==> config.mk <==
export PLATFORM = asap7
export DESIGN_NAME = ring_buffer_streamer
export DESIGN_NICKNAME = d
export VERILOG_FILES = /design/src/rtl/ring_buffer_pkg.sv /design/src/rtl/ring_buffer_streamer_skid_store.sv /design/src/rtl/ring_buffer_streamer.sv
export SDC_FILE = /design/constraint.sdc
export NUM_CORES = 1
export LEC_CHECK = 0
export ABC_AREA = 1
export BUFFER_PORTS_ARGS = -buffer_cell BUFx4_ASAP7_75t_R
export CAP_MARGIN = 20
export CORE_MARGIN = 1.2
export CORE_UTILIZATION = 40
export CORNER = TC
export CTS_CLUSTER_SIZE = 14
export DETAILED_ROUTE_END_ITERATION = 8
export GPL_TIMING_DRIVEN = 0
export PLACE_DENSITY = 0.59
export REMOVE_ABC_BUFFERS = 1
export SYNTH_ARGS = -nofsm -noshare
export SYNTH_HDL_FRONTEND = slang
export SYNTH_HIERARCHICAL = 1
export SYNTH_MINIMUM_KEEP_SIZE = 0
export SYNTH_SLANG_ARGS = --single-unit
==> constraint.sdc <==
# times in ps, capacitances in fF
create_clock -name clk -period 1185 [get_ports clk]
set_input_delay 177.75 -clock clk [delete_from_list [all_inputs] [get_ports clk]]
set_output_delay 177.75 -clock clk [all_outputs]
set_load 0.5 [all_outputs]
==> src/rtl/ring_buffer_pkg.sv <==
// Shared definitions for ring_buffer and its read-side streamer.
package ring_buffer_pkg;

  // Depth of the streamer's output store; also the cap on outstanding reads.
  localparam int unsigned StoreDepth = 2;

  // Holds count + in_flight, range 0..StoreDepth.
  typedef logic [1:0] fill_t;

endpackage

==> src/rtl/ring_buffer_streamer_skid_store.sv <==
// Two-entry FIFO-ordered register pair; entry0 is the head.
module skid_store
  import ring_buffer_pkg::*;
#(
  parameter int unsigned WordLengthBits = 8
) (
  input  logic                      clk,
  input  logic                      rst,
  input  logic                      push,
  input  logic [WordLengthBits-1:0] push_data,
  input  logic                      pop,
  output fill_t                     count,
  output logic [WordLengthBits-1:0] head
);

  logic [WordLengthBits-1:0] entry0;
  logic [WordLengthBits-1:0] entry1;
  fill_t                     count_q;
  logic                      do_pop;

  assign do_pop = pop && (count_q != '0);
  assign count  = count_q;
  assign head   = entry0;

  // Push/pop update keeping FIFO order; the caller never pushes into a full store.
  always_ff @(posedge clk or negedge rst) begin
    if (!rst) begin
      entry0  <= '0;
      entry1  <= '0;
      count_q <= '0;
    end else begin
      case ({push, do_pop})
        2'b10: begin
          if (count_q == '0) entry0 <= push_data;
          else               entry1 <= push_data;
          count_q <= count_q + fill_t'(1);
        end
        2'b01: begin
          entry0  <= entry1;
          count_q <= count_q - fill_t'(1);
        end
        2'b11: begin
          if (count_q == fill_t'(StoreDepth)) begin
            entry0 <= entry1;
            entry1 <= push_data;
          end else begin
            entry0 <= push_data;
          end
        end
        default: ;
      endcase
    end
  end

endmodule

==> src/rtl/ring_buffer_streamer.sv <==
// Read-side adapter: turns ring_buffer get/data_out into a valid/ready stream.
module ring_buffer_streamer
  import ring_buffer_pkg::*;
#(
  parameter int unsigned WordLengthBits = 8,
  parameter int unsigned CountBits      = 16
) (
  input  logic                      clk,
  input  logic                      rst,
  input  logic                      enable,
  input  logic                      buffer_empty,
  input  logic [WordLengthBits-1:0] buffer_data,
  output logic                      get,
  output logic                      m_valid,
  input  logic                      m_ready,
  output logic [WordLengthBits-1:0] m_data,
  output logic [CountBits-1:0]      words_sent
);

  logic  in_flight;
  logic  pop;
  fill_t count;
  fill_t fill;

  assign m_valid = (count != '0);
  assign pop     = m_valid && m_ready;
  assign fill    = count + fill_t'(in_flight);

  // Read credit: a slot is free, or one is being freed by this cycle's pop.
  // Gated by rst so the strobe also reads 0 while reset is held.
  always_comb begin
    get = 1'b0;
    if (rst && enable && !buffer_empty &&
        ((fill < fill_t'(StoreDepth)) || pop)) begin
      get = 1'b1;
    end
  end

  // Track the one-cycle buffer read latency.
  always_ff @(posedge clk or negedge rst) begin
    if (!rst) in_flight <= 1'b0;
    else      in_flight <= get;
  end

  // Count completed stream handshakes, wrapping naturally.
  always_ff @(posedge clk or negedge rst) begin
    if (!rst)     words_sent <= '0;
    else if (pop) words_sent <= words_sent + CountBits'(1);
  end

  skid_store #(
    .WordLengthBits(WordLengthBits)
  ) u_store (
    .clk       (clk),
    .rst       (rst),
    .push      (in_flight),
    .push_data (buffer_data),
    .pop       (pop),
    .count     (count),
    .head      (m_data)
  );

endmodule
Yosys cells after proc, flatten, opt, wreduce, memory -nomap -nowiden
Cells that the tools add are included.
{ "totals": {"register_bits": 35, "input_bits": 13, "out_inout_bits": 26, "wordCells": 39} }
{ "classes": {"addsub": 4, "n_lt_le_gt_ge": 1, "eq_ne": 7, "n_mux": 8, "reduce_logical": 14} }
{ "ops": {"columns": ["operator", "count"], "rows": [
  ["2-to-1 mux 8 bit", 4],
  ["case mux 8 bit (3 select lines)", 1],
  ["adder 16 x 1 -> 16 bit, second input constant", 1],
  ["case mux 8 bit (2 select lines)", 1],
  ["== test 2 bit, second input constant", 3],
  ["nonzero test 2 bit", 3],
  ["logical AND 1 bit", 5],
  ["!= test 2 x 1 -> 1 bit, second input constant", 2],
  ["case mux 2 bit (2 select lines)", 1],
  ["AND reduction 3 bit", 1],
  ["nonzero test 3 bit", 1],
  ["adder 2 x 1 -> 2 bit", 1],
  ["adder 2 x 1 -> 2 bit, second input constant", 1],
  ["== test 2 x 1 -> 1 bit, second input constant", 1],
  ["zero test 2 bit", 1],
  ["< comparator 2 bit, second input constant", 1],
  ["!= test 2 bit, second input constant", 1],
  ["AND reduction 2 bit", 1],
  ["subtractor 2 x 1 -> 2 bit, second input constant", 1],
  ["zero test 1 bit", 1],
  ["logical OR 1 bit", 1],
  ["2-to-1 mux 1 bit", 1]
]} }

Logic depth before layout (Yosys ltp)
Gate-level depths: netlist of the first run.
{ "depth": {"word_depth": 6, "mapped_depth": 11} }

Hierarchy
The synthesis of the first run kept the hierarchy.
{ "modules_own_cells": {"columns": ["module", "n_inst", "cells_per_inst", "area_each_um2", "seq_area_each_um2"], "rows": [
  ["skid_store", 1, 143, 18.371, 6.823],
  ["ring_buffer_streamer", 1, 116, 15.513, 6.444]
]} }

Worst setup path before layout of the first run
Ideal clock, no wire load.
{ "synth_timing": {"path_type": "input to register", "start": "input port m_ready", "end": "register u_store.entry0[2] (netlist: u_store/head[2])", "setup_ps": 22.9, "t_arrival_ps": 428.6, "required_ps": 1162.1, "slack_ps": 733.5, "cell_stages": 8, "path_cell_list": "OAI21x1 -> INVx1 -> INVx2 -> AOI21x1 -> NOR2x2 -> BUFx12f -> AND2x4 -> AOI21x1"} }
{ "synth_between": {"elab_chain_cells": 5, "word_cells_on_any_way": 9, "classes_between": "4 x eq/ne; 1 x mux; 4 x reduce/logical"} }
{ "synth_rtl": {"columns": ["element", "line", "source"], "rows": [
  ["from (decl)", "ring_buffer_streamer.sv:15", "input logic m_ready,"],
  ["logical AND 1 bit *", "ring_buffer_streamer.sv:26", "assign pop = m_valid && m_ready;"],
  ["net pop", "ring_buffer_streamer.sv:21", "logic pop;"],
  ["logical AND 1 bit *", "ring_buffer_streamer_skid_store.sv:21", "assign do_pop = pop && (count_q != '0);"],
  ["== test 2 bit or == test 2 x 1 -> 1 bit (tied branches)", "ring_buffer_streamer_skid_store.sv:32", "case ({push, do_pop})"],
  ["!= test 2 x 1 -> 1 bit (no line) or nonzero test 3 bit (tied branches)", null, null],
  ["AND reduction 2 bit (no line)", null, null],
  ["to (signal assigned)", "ring_buffer_streamer_skid_store.sv:34", "if (count_q == '0) entry0 <= push_data;"],
  ["to (signal assigned)", "ring_buffer_streamer_skid_store.sv:39", "entry0 <= entry1;"],
  ["to (signal assigned)", "ring_buffer_streamer_skid_store.sv:44", "entry0 <= entry1;"],
  ["to (decl)", "ring_buffer_streamer_skid_store.sv:16", "logic [WordLengthBits-1:0] entry0;"]
]} }
The timed path passes the listed nets; every way through them passes the cells marked *.
A chain may end at the register's enable or synchronous reset.

Worst setup path after layout of the first run
{ "layout_timing": {"start": "register u_store.count_q[0] (netlist: u_store/count[0])", "end": "output port get"} }
{ "layout_between": {"elab_chain_cells": 5, "word_cells_on_any_way": 7, "classes_between": "1 x add/sub; 1 x order compare; 1 x mux; 4 x reduce/logical"} }
{ "layout_rtl": {"columns": ["element", "line", "source"], "rows": [
  ["from (decl)", "ring_buffer_streamer_skid_store.sv:18", "fill_t count_q;"],
  ["from (signal assigned)", "ring_buffer_streamer_skid_store.sv:36", "count_q <= count_q + fill_t'(1);"],
  ["from (signal assigned)", "ring_buffer_streamer_skid_store.sv:40", "count_q <= count_q - fill_t'(1);"],
  ["adder 2 x 1 -> 2 bit or nonzero test 2 bit (tied branches)", "ring_buffer_streamer.sv:27, ring_buffer_streamer.sv:25", null],
  ["< comparator 2 bit or logical AND 1 bit (tied branches)", "ring_buffer_streamer.sv:34, ring_buffer_streamer.sv:26", null],
  ["logical OR 1 bit *", "ring_buffer_streamer.sv:34", "((fill < fill_t'(StoreDepth)) || pop)) begin"],
  ["logical AND 1 bit *", "ring_buffer_streamer.sv:33", "if (rst && enable && !buffer_empty &&"],
  ["2-to-1 mux 1 bit *", "ring_buffer_streamer.sv:33", null],
  ["to (decl)", "ring_buffer_streamer.sv:13", "output logic get,"]
]} }
Mark *: on every way between the ends. The rest lies on a longest branch, timed or not.

==> flow_metrics.tcl, run 1 <==
set metrics [dict create \
    status "completed" \
    r2r_cells 8 \
    required_ps 1007 \
    synth_compound_area_frac 0.207 \
    io_buffers 38 \
    synth_warnings 33 \
    overflow 0 \
    synth-simple-area-share 0.248 \
    synth_area_per_cell_um2 0.131 \
    wl_per_cell_um 1.46 \
    start_util 0.417 \
    cp.arrival_ps 368 \
    tightest_slew_ps 168 \
    endpoint_kind "output port" \
    fin_nets 342 \
    drive_gt1_frac 0.238 \
    cts_setup_buffers 0 \
    gp_congestion 0.545 \
    drtIter0Drc 29 \
    cp_cell_sequence "INVx1 -> INVx1 -> OA21x2 -> OR3x1 -> AND2x2 -> BUFx4" \
    slew_viol_final 0 \
    drc 0 \
    cp_common_cell "INVx1" \
    max_freq_mhz 1830 \
    fin_setup_tns_ps 0 \
    syn_to_final_growth_pct 20.0 \
    period_share 0.461 \
    hold_buffers 0 \
    synth_xor_area_frac 0.0521 \
    min_period_ps 546 \
    final_cell_area_um2 40.7 \
    yosysTopAreaCell "DFFASRHQNx1" \
    grt_max_degree 37 \
    clk_pin_slew_worst_paths_ps 31 \
    p_leak_uw 0.0278 \
    path_max_fanout 13 \
    rows 33 \
    fp.dieW_um 11.6 \
    crit_cells 6 \
    cpMaxStageDelayCell "DFFASRHQNx1" \
    grt_pass1_wl_um 1010 \
    clk_latency_ps 50 \
    yosysSeqAreaShare 0.392 \
    grt_use_total 0.0573 \
    synthAdderAreaFrac 0 \
    wirelength_um 575 \
    setup_viol 0 \
    fill_cells 491 \
    hold_class "reg2reg" \
    m3WireLength_um 274 \
    htreeDepth 2 \
    slew_headroom 0.475 \
    synthTopCellsByArea "DFFASRHQNx1 (39%), AOI21x1 (10%), NOR2x1 (9.8%), INVx1 (6.7%), OAI21x1 (6.5%)" \
    wl_m2_um 242 \
    placed_cell_area_um2 40.2 \
    p_per_area_nw_per_um2 3870 \
    cts_sinks 35 \
    wl_m4_um 37 \
    synthesis.area_um2 33.9 \
    synth_comb_area_leader "simple AND/OR/NAND/NOR gates" \
    synth_top_area_frac 0.392 \
    cp_num_buf_inv 3 \
    cts_buffers 5 \
    hold_viol_final 0 \
    ys_types 25 \
    crit_family "buffers and inverters" \
    vias 2178 \
    start_kind "flop" \
    hold_depth 1 \
    dr.pass1.iters 3 \
    vias_per_cell 5.53 \
    die_area_um2 135 \
    max-cap-violations 0 \
    clock_skew_ps 3.89 \
    die_h_um 11.6 \
    dpl.hpwl_um 435 \
    vdd_drop_max_uv 793 \
    drtAntennaViolNets 0 \
    io_pins 39 \
    yosys_register_bits 35 \
    critical_path.max_stage_delay_ps 96 \
    grt_pass1_vias 2212 \
    clk_path_buf_depth 2 \
    p_total_uw 157 \
    netlist_instances 259 \
    post_cts_resized 0 \
    rsz0062_at_grt "no" \
    cts_tree "done" \
    cts_root_buf "BUFx2" \
    crit_type "reg2out" \
    core_um2 81.3 \
    diodes 0 \
]
report_power, final:
part	leakage (µW)	total, µW	switching (µW)	internal (µW)
Combinational	0.0212	78.2	41.2	37.0
Clock	0.000409	16.1	10.9	5.17
Sequential	0.00620	63.1	13.5	49.5
Total	0.0278	157	65.6	91.7
layout by cell type (no fill, tap or decap):
master / synthesis / routed
OA21x2: 1 / 1
DFFASRHQNx1: 35 / 35
INVx1: 52 / 52
NAND3x1: 5 / 5
INVx2: 3 / 3
AO21x1: 11 / 11
OAI21x1: 19 / 19
OR4x1: 1 / 1
BUFx4: 0 / 38
AOI21x1: 29 / 29
AOI211x1: 2 / 2
XOR2x2: 11 / 11
NOR3x1: 2 / 2
NOR2x1: 38 / 38
NAND2x1: 16 / 16
OR3x1: 2 / 2
AND2x2: 13 / 13
BUFx2: 4 / 6
TIEHIx1: 2 / 35
AND3x1: 3 / 3
NOR2x2: 4 / 4
AND2x4: 2 / 2
metal layers:
layer | GRT usage | share of wire
M2 | 0.132 | 0.42
M3 | 0.112 | 0.48
M5 | 0.0164 | 0.037
M7 | 0 | 0
M4 | 0.0194 | 0.064
M6 | 0 | 0
flip-flops by register name (all words and copies together) (netlist names):
register,cells
words_sent,16
u_store/count,2
u_store/head,8
in_flight,1
u_store/entry1,8
per-stage QoR:
| stage | utilization | hold WS (ps) | setup WS, ps | instances |
|---|---|---|---|---|
| floorplan | - | 65.0 | 717 | 284 |
| global placement | 0.495 | 68.0 | 647 | 388 |
| detailed placement | 0.495 | 68.9 | 646 | 388 |
| CTS | 0.500 | 67.6 | 636 | 394 |
| global route | 0.500 | 69.6 | 622 | 394 |
| finish | 0.500 | 67.2 | 639 | 394 |
cell usage after synthesis:
master / count
AND2x2: 13
AND2x4: 2
AND3x1: 3
AO21x1: 11
AOI211x1: 2
AOI21x1: 29
BUFx12f: 1
BUFx2: 4
BUFx3: 1
BUFx4f: 1
BUFx6f: 1
DFFASRHQNx1: 35
INVx1: 52
INVx2: 3
NAND2x1: 16
NAND3x1: 5
NOR2x1: 38
NOR2x2: 4
NOR3x1: 2
OA21x2: 1
OAI21x1: 19
OR3x1: 2
OR4x1: 1
TIEHIx1: 2
XOR2x2: 11
path summary, 6_finish.rpt:
path,from,end,slack [ps]
max,u_store/count[0]$_DFFE_PN0P_,get,639
min in group asynchronous,rst,words_sent[4]$_DFFE_PN0P_,138
max reg2reg,u_store/count[0]$_DFFE_PN0P_,u_store/head[7]$_DFFE_PN0P_,648
min reg2reg,words_sent[2]$_DFFE_PN0P_,words_sent[2]$_DFFE_PN0P_,67
max in group asynchronous,rst,u_store/head[7]$_DFFE_PN0P_,1020
min,words_sent[2]$_DFFE_PN0P_,words_sent[2]$_DFFE_PN0P_,67
cell families after synthesis:
family / Yosys count
buffers and inverters: 63
AND/OR/NAND/NOR: 86
AO/OA/AOI/OAI: 62
flip-flops: 35
XOR/XNOR: 11
other: 2
area by class of cell:
cell class,count,area [µm²],area share
well taps,66,1.92,0.0473
flip-flops and latches,35,13.3,0.326
clock buffers,6,0.437,0.0108
inverters,55,2.45,0.0602
tie cells,35,1.53,0.0376
repair buffers,38,3.88,0.0954
multi-input cells,159,17.2,0.422
Power figures use the tool's default switching activity.
==> inputs of run 2 (changes only) <==
ABC_AREA = 0   (was 1)
PLACE_DENSITY = 0.6   (was 0.59)
clock period = 570 ps   (was 1185 ps; I/O delays follow)
==> flow_metrics.tcl, run 2 <==
set metrics [dict create \
    cp_num_buf_inv 3 \
    drtAntennaViolNets 0 \
    die_area_um2 118 \
    final_cell_area_um2 35.3 \
    syn_to_final_growth_pct 23.6 \
    clk_pin_slew_worst_paths_ps 36 \
    vdd_drop_max_uv 1820 \
    yosys_register_bits 35 \
    crit_family "buffers and inverters" \
    power.clock.fraction 0.152 \
    clk_latency_ps 53 \
    ys_types 30 \
    drc 0 \
    synth_warnings 33 \
    synth_area_per_cell_um2 0.145 \
    rsz0062_at_grt "no" \
    drive_gt1_frac 0.347 \
    pwr-share-seq 0.391 \
    cts_sinks 35 \
    clock_skew_ps 4.72 \
    hold_viol_final 0 \
    crit_type "reg2reg" \
    rows 30 \
    max_freq_mhz 2270 \
    wirelength_um 516 \
    synth_comb_area_leader "simple AND/OR/NAND/NOR gates" \
    overflow 0 \
    yosysTopAreaCell "DFFASRHQNx1" \
    largest-register "words_sent" \
    r2r-start "u_store/count[1]$_DFFE_PN0P_" \
    slew_headroom 0.667 \
    synth_common_cells "INVx1 (37), DFFASRHQNx1 (35), OR3x1 (23)" \
    dp_slack_ps 134 \
    synthesis.area_um2 28.6 \
    gp_congestion 0.531 \
    yosysSeqAreaShare 0.464 \
    cp.arrival_ps 478 \
    p_int_uw 195 \
    placed_cell_area_um2 34.6 \
    required_ps 607 \
    synth.most_common_cell "INVx1" \
    p_total_uw 297 \
    final_common_cell "BUFx4" \
    grt_pass1_vias 1823 \
    fill_cells 384 \
    path_max_fanout 16 \
    critical_path.max_stage_delay_ps 96 \
    fin_setup_tns_ps 0 \
    die_h_um 10.9 \
    grt_pass1_wl_um 846 \
    post_cts_resized 0 \
    cpMaxStageDelayCell "DFFASRHQNx1" \
    cp_common_cell "INVx1" \
    pwr-share-comb 0.456 \
    status "completed" \
    ys.flop_type "DFFASRHQNx1" \
    grt_use_total 0.0539 \
    period_share 0.773 \
    synthAdderAreaFrac 0 \
    start_util 0.422 \
    drtIter0Drc 57 \
    power.switching_uw 102 \
    fp.dieW_um 10.9 \
    cp_cell_sequence "INVx1 -> OAI21x1 -> INVx1 -> INVx1 -> OA211x2 -> NOR2x1 -> AO21x1" \
    cts_root_buf "BUFx2" \
    dpl.hpwl_um 376 \
    start_kind "flop" \
    p_per_area_nw_per_um2 8410 \
    dr.pass1.iters 2 \
    fin_nets 280 \
    switching_share 0.343 \
    max-cap-violations 0 \
    synth_compound_area_frac 0.153 \
    cts_buffers 5 \
    cts_tree "done" \
    hold_buffers 0 \
    setup_ws_ps 129 \
    vias_per_cell 6.07 \
    synthTopCellsByArea "DFFASRHQNx1 (46%), OR3x1 (7.0%), INVx1 (5.7%), XNOR2x2 (5.6%), OA211x2 (4.9%)" \
    p_leak_uw 0.0260 \
    vias 1991 \
    largest_reg_flops 16 \
    r2r_cells 7 \
    holdWs_ps 41.0 \
    synth_xor_area_frac 0.0806 \
    r2r_setup_slack_ps 129 \
    htreeDepth 2 \
    core_um2 67.8 \
    wl_per_cell_um 1.57 \
    endpoint_kind "flop" \
    layout_common_cells "BUFx4 (38), INVx1 (37), DFFASRHQNx1 (35), TIEHIx1 (35), OR3x1 (23)" \
    io_pins 39 \
    tightest_slew_ps 107 \
    regToRegEndpoint "u_store/entry1[3]$_DFFE_PN0P_" \
    hold_class "in2async" \
    synth_top_area_frac 0.464 \
    grt_max_degree 37 \
    diodes 0 \
    setup_viol 0 \
    netlist_instances 197 \
    clk_path_buf_depth 2 \
    min_period_ps 441 \
    synth-simple-area-share 0.203 \
    cts_setup_buffers 0 \
    postSynth.asyncResetShare 1.00 \
    slew_viol_final 0 \
    io_buffers 38 \
]
## run 2: cell types whose count changed in the layout (fill, tap and decap cells not counted), moves of 7 or more
cell | before | now
AND2x2 | 13 | 3
XOR2x2 | 11 | 0
INVx1 | 52 | 37
NOR2x1 | 38 | 8
NAND2x1 | 16 | 9
OAI21x1 | 19 | 5
AOI21x1 | 29 | 0
XNOR2x2 | 0 | 10
OR3x1 | 2 | 23
OA211x2 | 0 | 12
## run 2: per-stage QoR
stage,utilization,instances
final,0.521,328
after detailed placement,0.510,320
after global routing,0.521,328
after CTS,0.521,328
after global placement,0.510,320
after floorplan,-,222
## run 2: routing by layer
layer	up-vias	routed length [µm]	track usage	share of wire
M4	24	42	0.0236	0.081
M1	755	-	-	-
M7	-	0	0	0
M5	0	24	0.0217	0.047
M6	0	0	0	0
M2	1118	221	0.126	0.43
M3	94	227	0.0945	0.44
## run 2: final cells by class
type | instances | area (µm²) | share of cell area
clock buffers | 6 | 0.569 | 0.0161
multi-input cells | 114 | 12.5 | 0.353
clock inverters | 2 | 0.175 | 0.00495
repair buffers | 38 | 3.88 | 0.110
well taps | 60 | 1.75 | 0.0495
inverters | 38 | 1.68 | 0.0475
tie cells | 35 | 1.53 | 0.0433
flip-flops and latches | 35 | 13.3 | 0.376
## run 2: worst max-delay path by stage
stage | start | end | slack, ps | depth (start not counted)
6_report | u_store/count[1]$_DFFE_PN0P_ | u_store/entry1[3]$_DFFE_PN0P_ | 129 | 7
5_1_grt | u_store/count[1]$_DFFE_PN0P_ | u_store/entry1[3]$_DFFE_PN0P_ | 106 | 7
4_1_cts | u_store/count[1]$_DFFE_PN0P_ | u_store/entry1[3]$_DFFE_PN0P_ | 128 | 7
3_5_place_dp | u_store/count[1]$_DFFE_PN0P_ | u_store/entry1[3]$_DFFE_PN0P_ | 134 | 7
3_3_place_gp | u_store/count[1]$_DFFE_PN0P_ | u_store/entry1[7]$_DFFE_PN0P_ | 135 | 7
2_1_floorplan | u_store/count[1]$_DFFE_PN0P_ | u_store/entry1[2]$_DFFE_PN0P_ | 193 | 7
## run 2: kinds of logic after synthesis
kind of cell | count (synthesis)
buffers and inverters | 46
other | 2
xor gates and xnor gates | 14
DFF | 35
and+or+nand+nor | 61
AOI/OAI and AO/OA | 39
## run 2: power groups by stage
stage / clock network [µW] / logic, µW / registers, µW
floorplan: 0 / 98.2 / 117
global placement: 0 / 135 / 119
detailed placement: 0 / 136 / 119
CTS: 45.9 / 137 / 116
global route: 48.1 / 143 / 118
finish: 45.3 / 135 / 116
==> inputs of run 3 (changes only) <==
PLACE_DENSITY = 0.62   (was 0.6)
clock period = 400 ps   (was 570 ps; I/O delays follow)
==> flow_metrics.tcl, run 3 (synthesis results as in run 2) <==
set metrics [dict create \
    layout.cells.non_filler 328 \
    grt_max_degree 37 \
    m3WireLength_um 236 \
    core_um2 67.8 \
    wl_m4_um 42 \
    cts_sinks 35 \
    start_util 0.422 \
    fp.dieW_um 10.9 \
    clk_latency_ps 52 \
    drtAntennaViolNets 0 \
    cts_buffers 5 \
    io_buffers 38 \
    status "completed" \
    power.switching_uw 141 \
    p_per_area_nw_per_um2 11900 \
    start_kind "flop" \
    layout_common_cells "BUFx4 (38), INVx1 (35), DFFASRHQNx1 (35), TIEHIx1 (35), OR3x1 (23)" \
    pwr-share-seq 0.395 \
    diodes 0 \
    rows 30 \
    cp_num_buf_inv 3 \
    vdd_drop_max_uv 2700 \
    cp.arrival_ps 415 \
    die_h_um 10.9 \
    die_area_um2 118 \
    overflow 0 \
    setup_ws_ps 19.3 \
    grt_pass1_wl_um 844 \
    crit_type "reg2reg" \
    drc 0 \
    critical_path.max_stage_delay_ps 95 \
    htreeDepth 2 \
    grt_pass1_vias 1887 \
    switching_share 0.334 \
    largest_reg_flops 16 \
    slew_headroom 0.721 \
    cts_root_buf "BUFx2" \
    clock_skew_ps 4.42 \
    vias 1991 \
    drive_gt1_frac 0.354 \
    fin_nets 280 \
    wl_per_cell_um 1.56 \
    slew_viol_final 0 \
    endpoint_kind "flop" \
    cp_cell_sequence "INVx1 -> OAI21x1 -> INVx2 -> INVx2 -> OA211x2 -> NOR2x1 -> AO21x1" \
    hold_viol_final 0 \
    vias_per_cell 6.07 \
    cp_common_cell "INVx2" \
    cts_tree "done" \
    holdWs_ps 16.4 \
    max_freq_mhz 2630 \
    wirelength_um 512 \
    tightest_slew_ps 89.4 \
    hold_buffers 0 \
    gp_congestion 0.529 \
    placed_cells 320 \
    dr.pass1.iters 3 \
    path_max_fanout 16 \
    clk_pin_slew_worst_paths_ps 33 \
    p_leak_uw 0.0260 \
    wl_m2_um 211 \
    rsz0062_at_grt "no" \
    crit_family "buffers and inverters" \
    grt_use_total 0.0537 \
    syn_to_final_growth_pct 23.6 \
    max-cap-violations 0 \
    clk_path_buf_depth 2 \
    required_ps 434 \
    period_share 0.952 \
    p_int_uw 280 \
    min_period_ps 381 \
    drtIter0Drc 47 \
    setup_viol 0 \
    pwr-share-comb 0.458 \
    hold_class "in2async" \
    dpl.hpwl_um 380 \
    cpMaxStageDelayCell "DFFASRHQNx1" \
    io_pins 39 \
    dp_slack_ps -29.6 \
    final_common_cell "BUFx4" \
    largest-register "words_sent" \
    power.clock.fraction 0.147 \
]
[run 3: power groups by stage]
stage	Combinational (µW)	Clock (µW)	Sequential, µW
floorplan	140	0	166
global placement	192	0	169
detailed placement	193	0	170
CTS	194	63.8	166
global route	203	67.0	168
finish	193	62.1	166
[run 3: final cells by class]
class,count,area (µm²)
Inverter,38,1.71
Clock buffer,8,0.714
Multi-Input combinational cell,114,12.5
Sequential cell,35,13.3
Fill cell,399,32.5
Timing Repair Buffer,38,3.88
Tie cell,35,1.53
Tap cell,60,1.75
[run 3: layer usage]
| metal | vias to the layer above | global-route usage | share of wire |
|---|---|---|---|
| M6 | 0 | 0 | 0 |
| M1 | 758 | - | - |
| M5 | 0 | 0.0224 | 0.041 |
| M7 | - | 0 | 0 |
| M3 | 84 | 0.0955 | 0.46 |
| M4 | 25 | 0.0229 | 0.082 |
| M2 | 1124 | 0.123 | 0.41 |
[run 3: final timing paths]
kind                                                    from                            end  slack, ps  depth (start not counted)
worst max-delay path            u_store/count[1]$_DFFE_PN0P_  u_store/entry1[3]$_DFFE_PN0P_         19                          7
worst min-delay path                                     rst      words_sent[3]$_DFFE_PN0P_         16                          1
worst max register to register  u_store/count[1]$_DFFE_PN0P_  u_store/entry1[3]$_DFFE_PN0P_         19                          7
worst min register to register    words_sent[14]$_DFFE_PN0P_     words_sent[14]$_DFFE_PN0P_         73                          2
max in group asynchronous                                rst    u_store/head[2]$_DFFE_PN0P_        352                          1
min in group clk                                      enable            in_flight$_DFF_PN0_         29                          2
[run 3: timing repair]
action / in CTS / in global routing
setup buffers: 0 / 0
endpoints found under the setup margin: 9 / 0
resized for setup: 2 / 0
[run 3: metrics by stage]
| stage | setup TNS, ps | power (µW) | util | instance area (µm²) |
|---|---|---|---|---|
| 6_report | 0 | 421 | 0.521 | 35.3 |
| 5_1_grt | 0 | 439 | 0.521 | 35.3 |
| 4_1_cts | 0 | 424 | 0.521 | 35.3 |
| 3_5_place_dp | -222 | 363 | 0.510 | 34.6 |
| 3_3_place_gp | -237 | 362 | 0.510 | 34.6 |
| 2_1_floorplan | 0 | 306 | - | 29.0 |
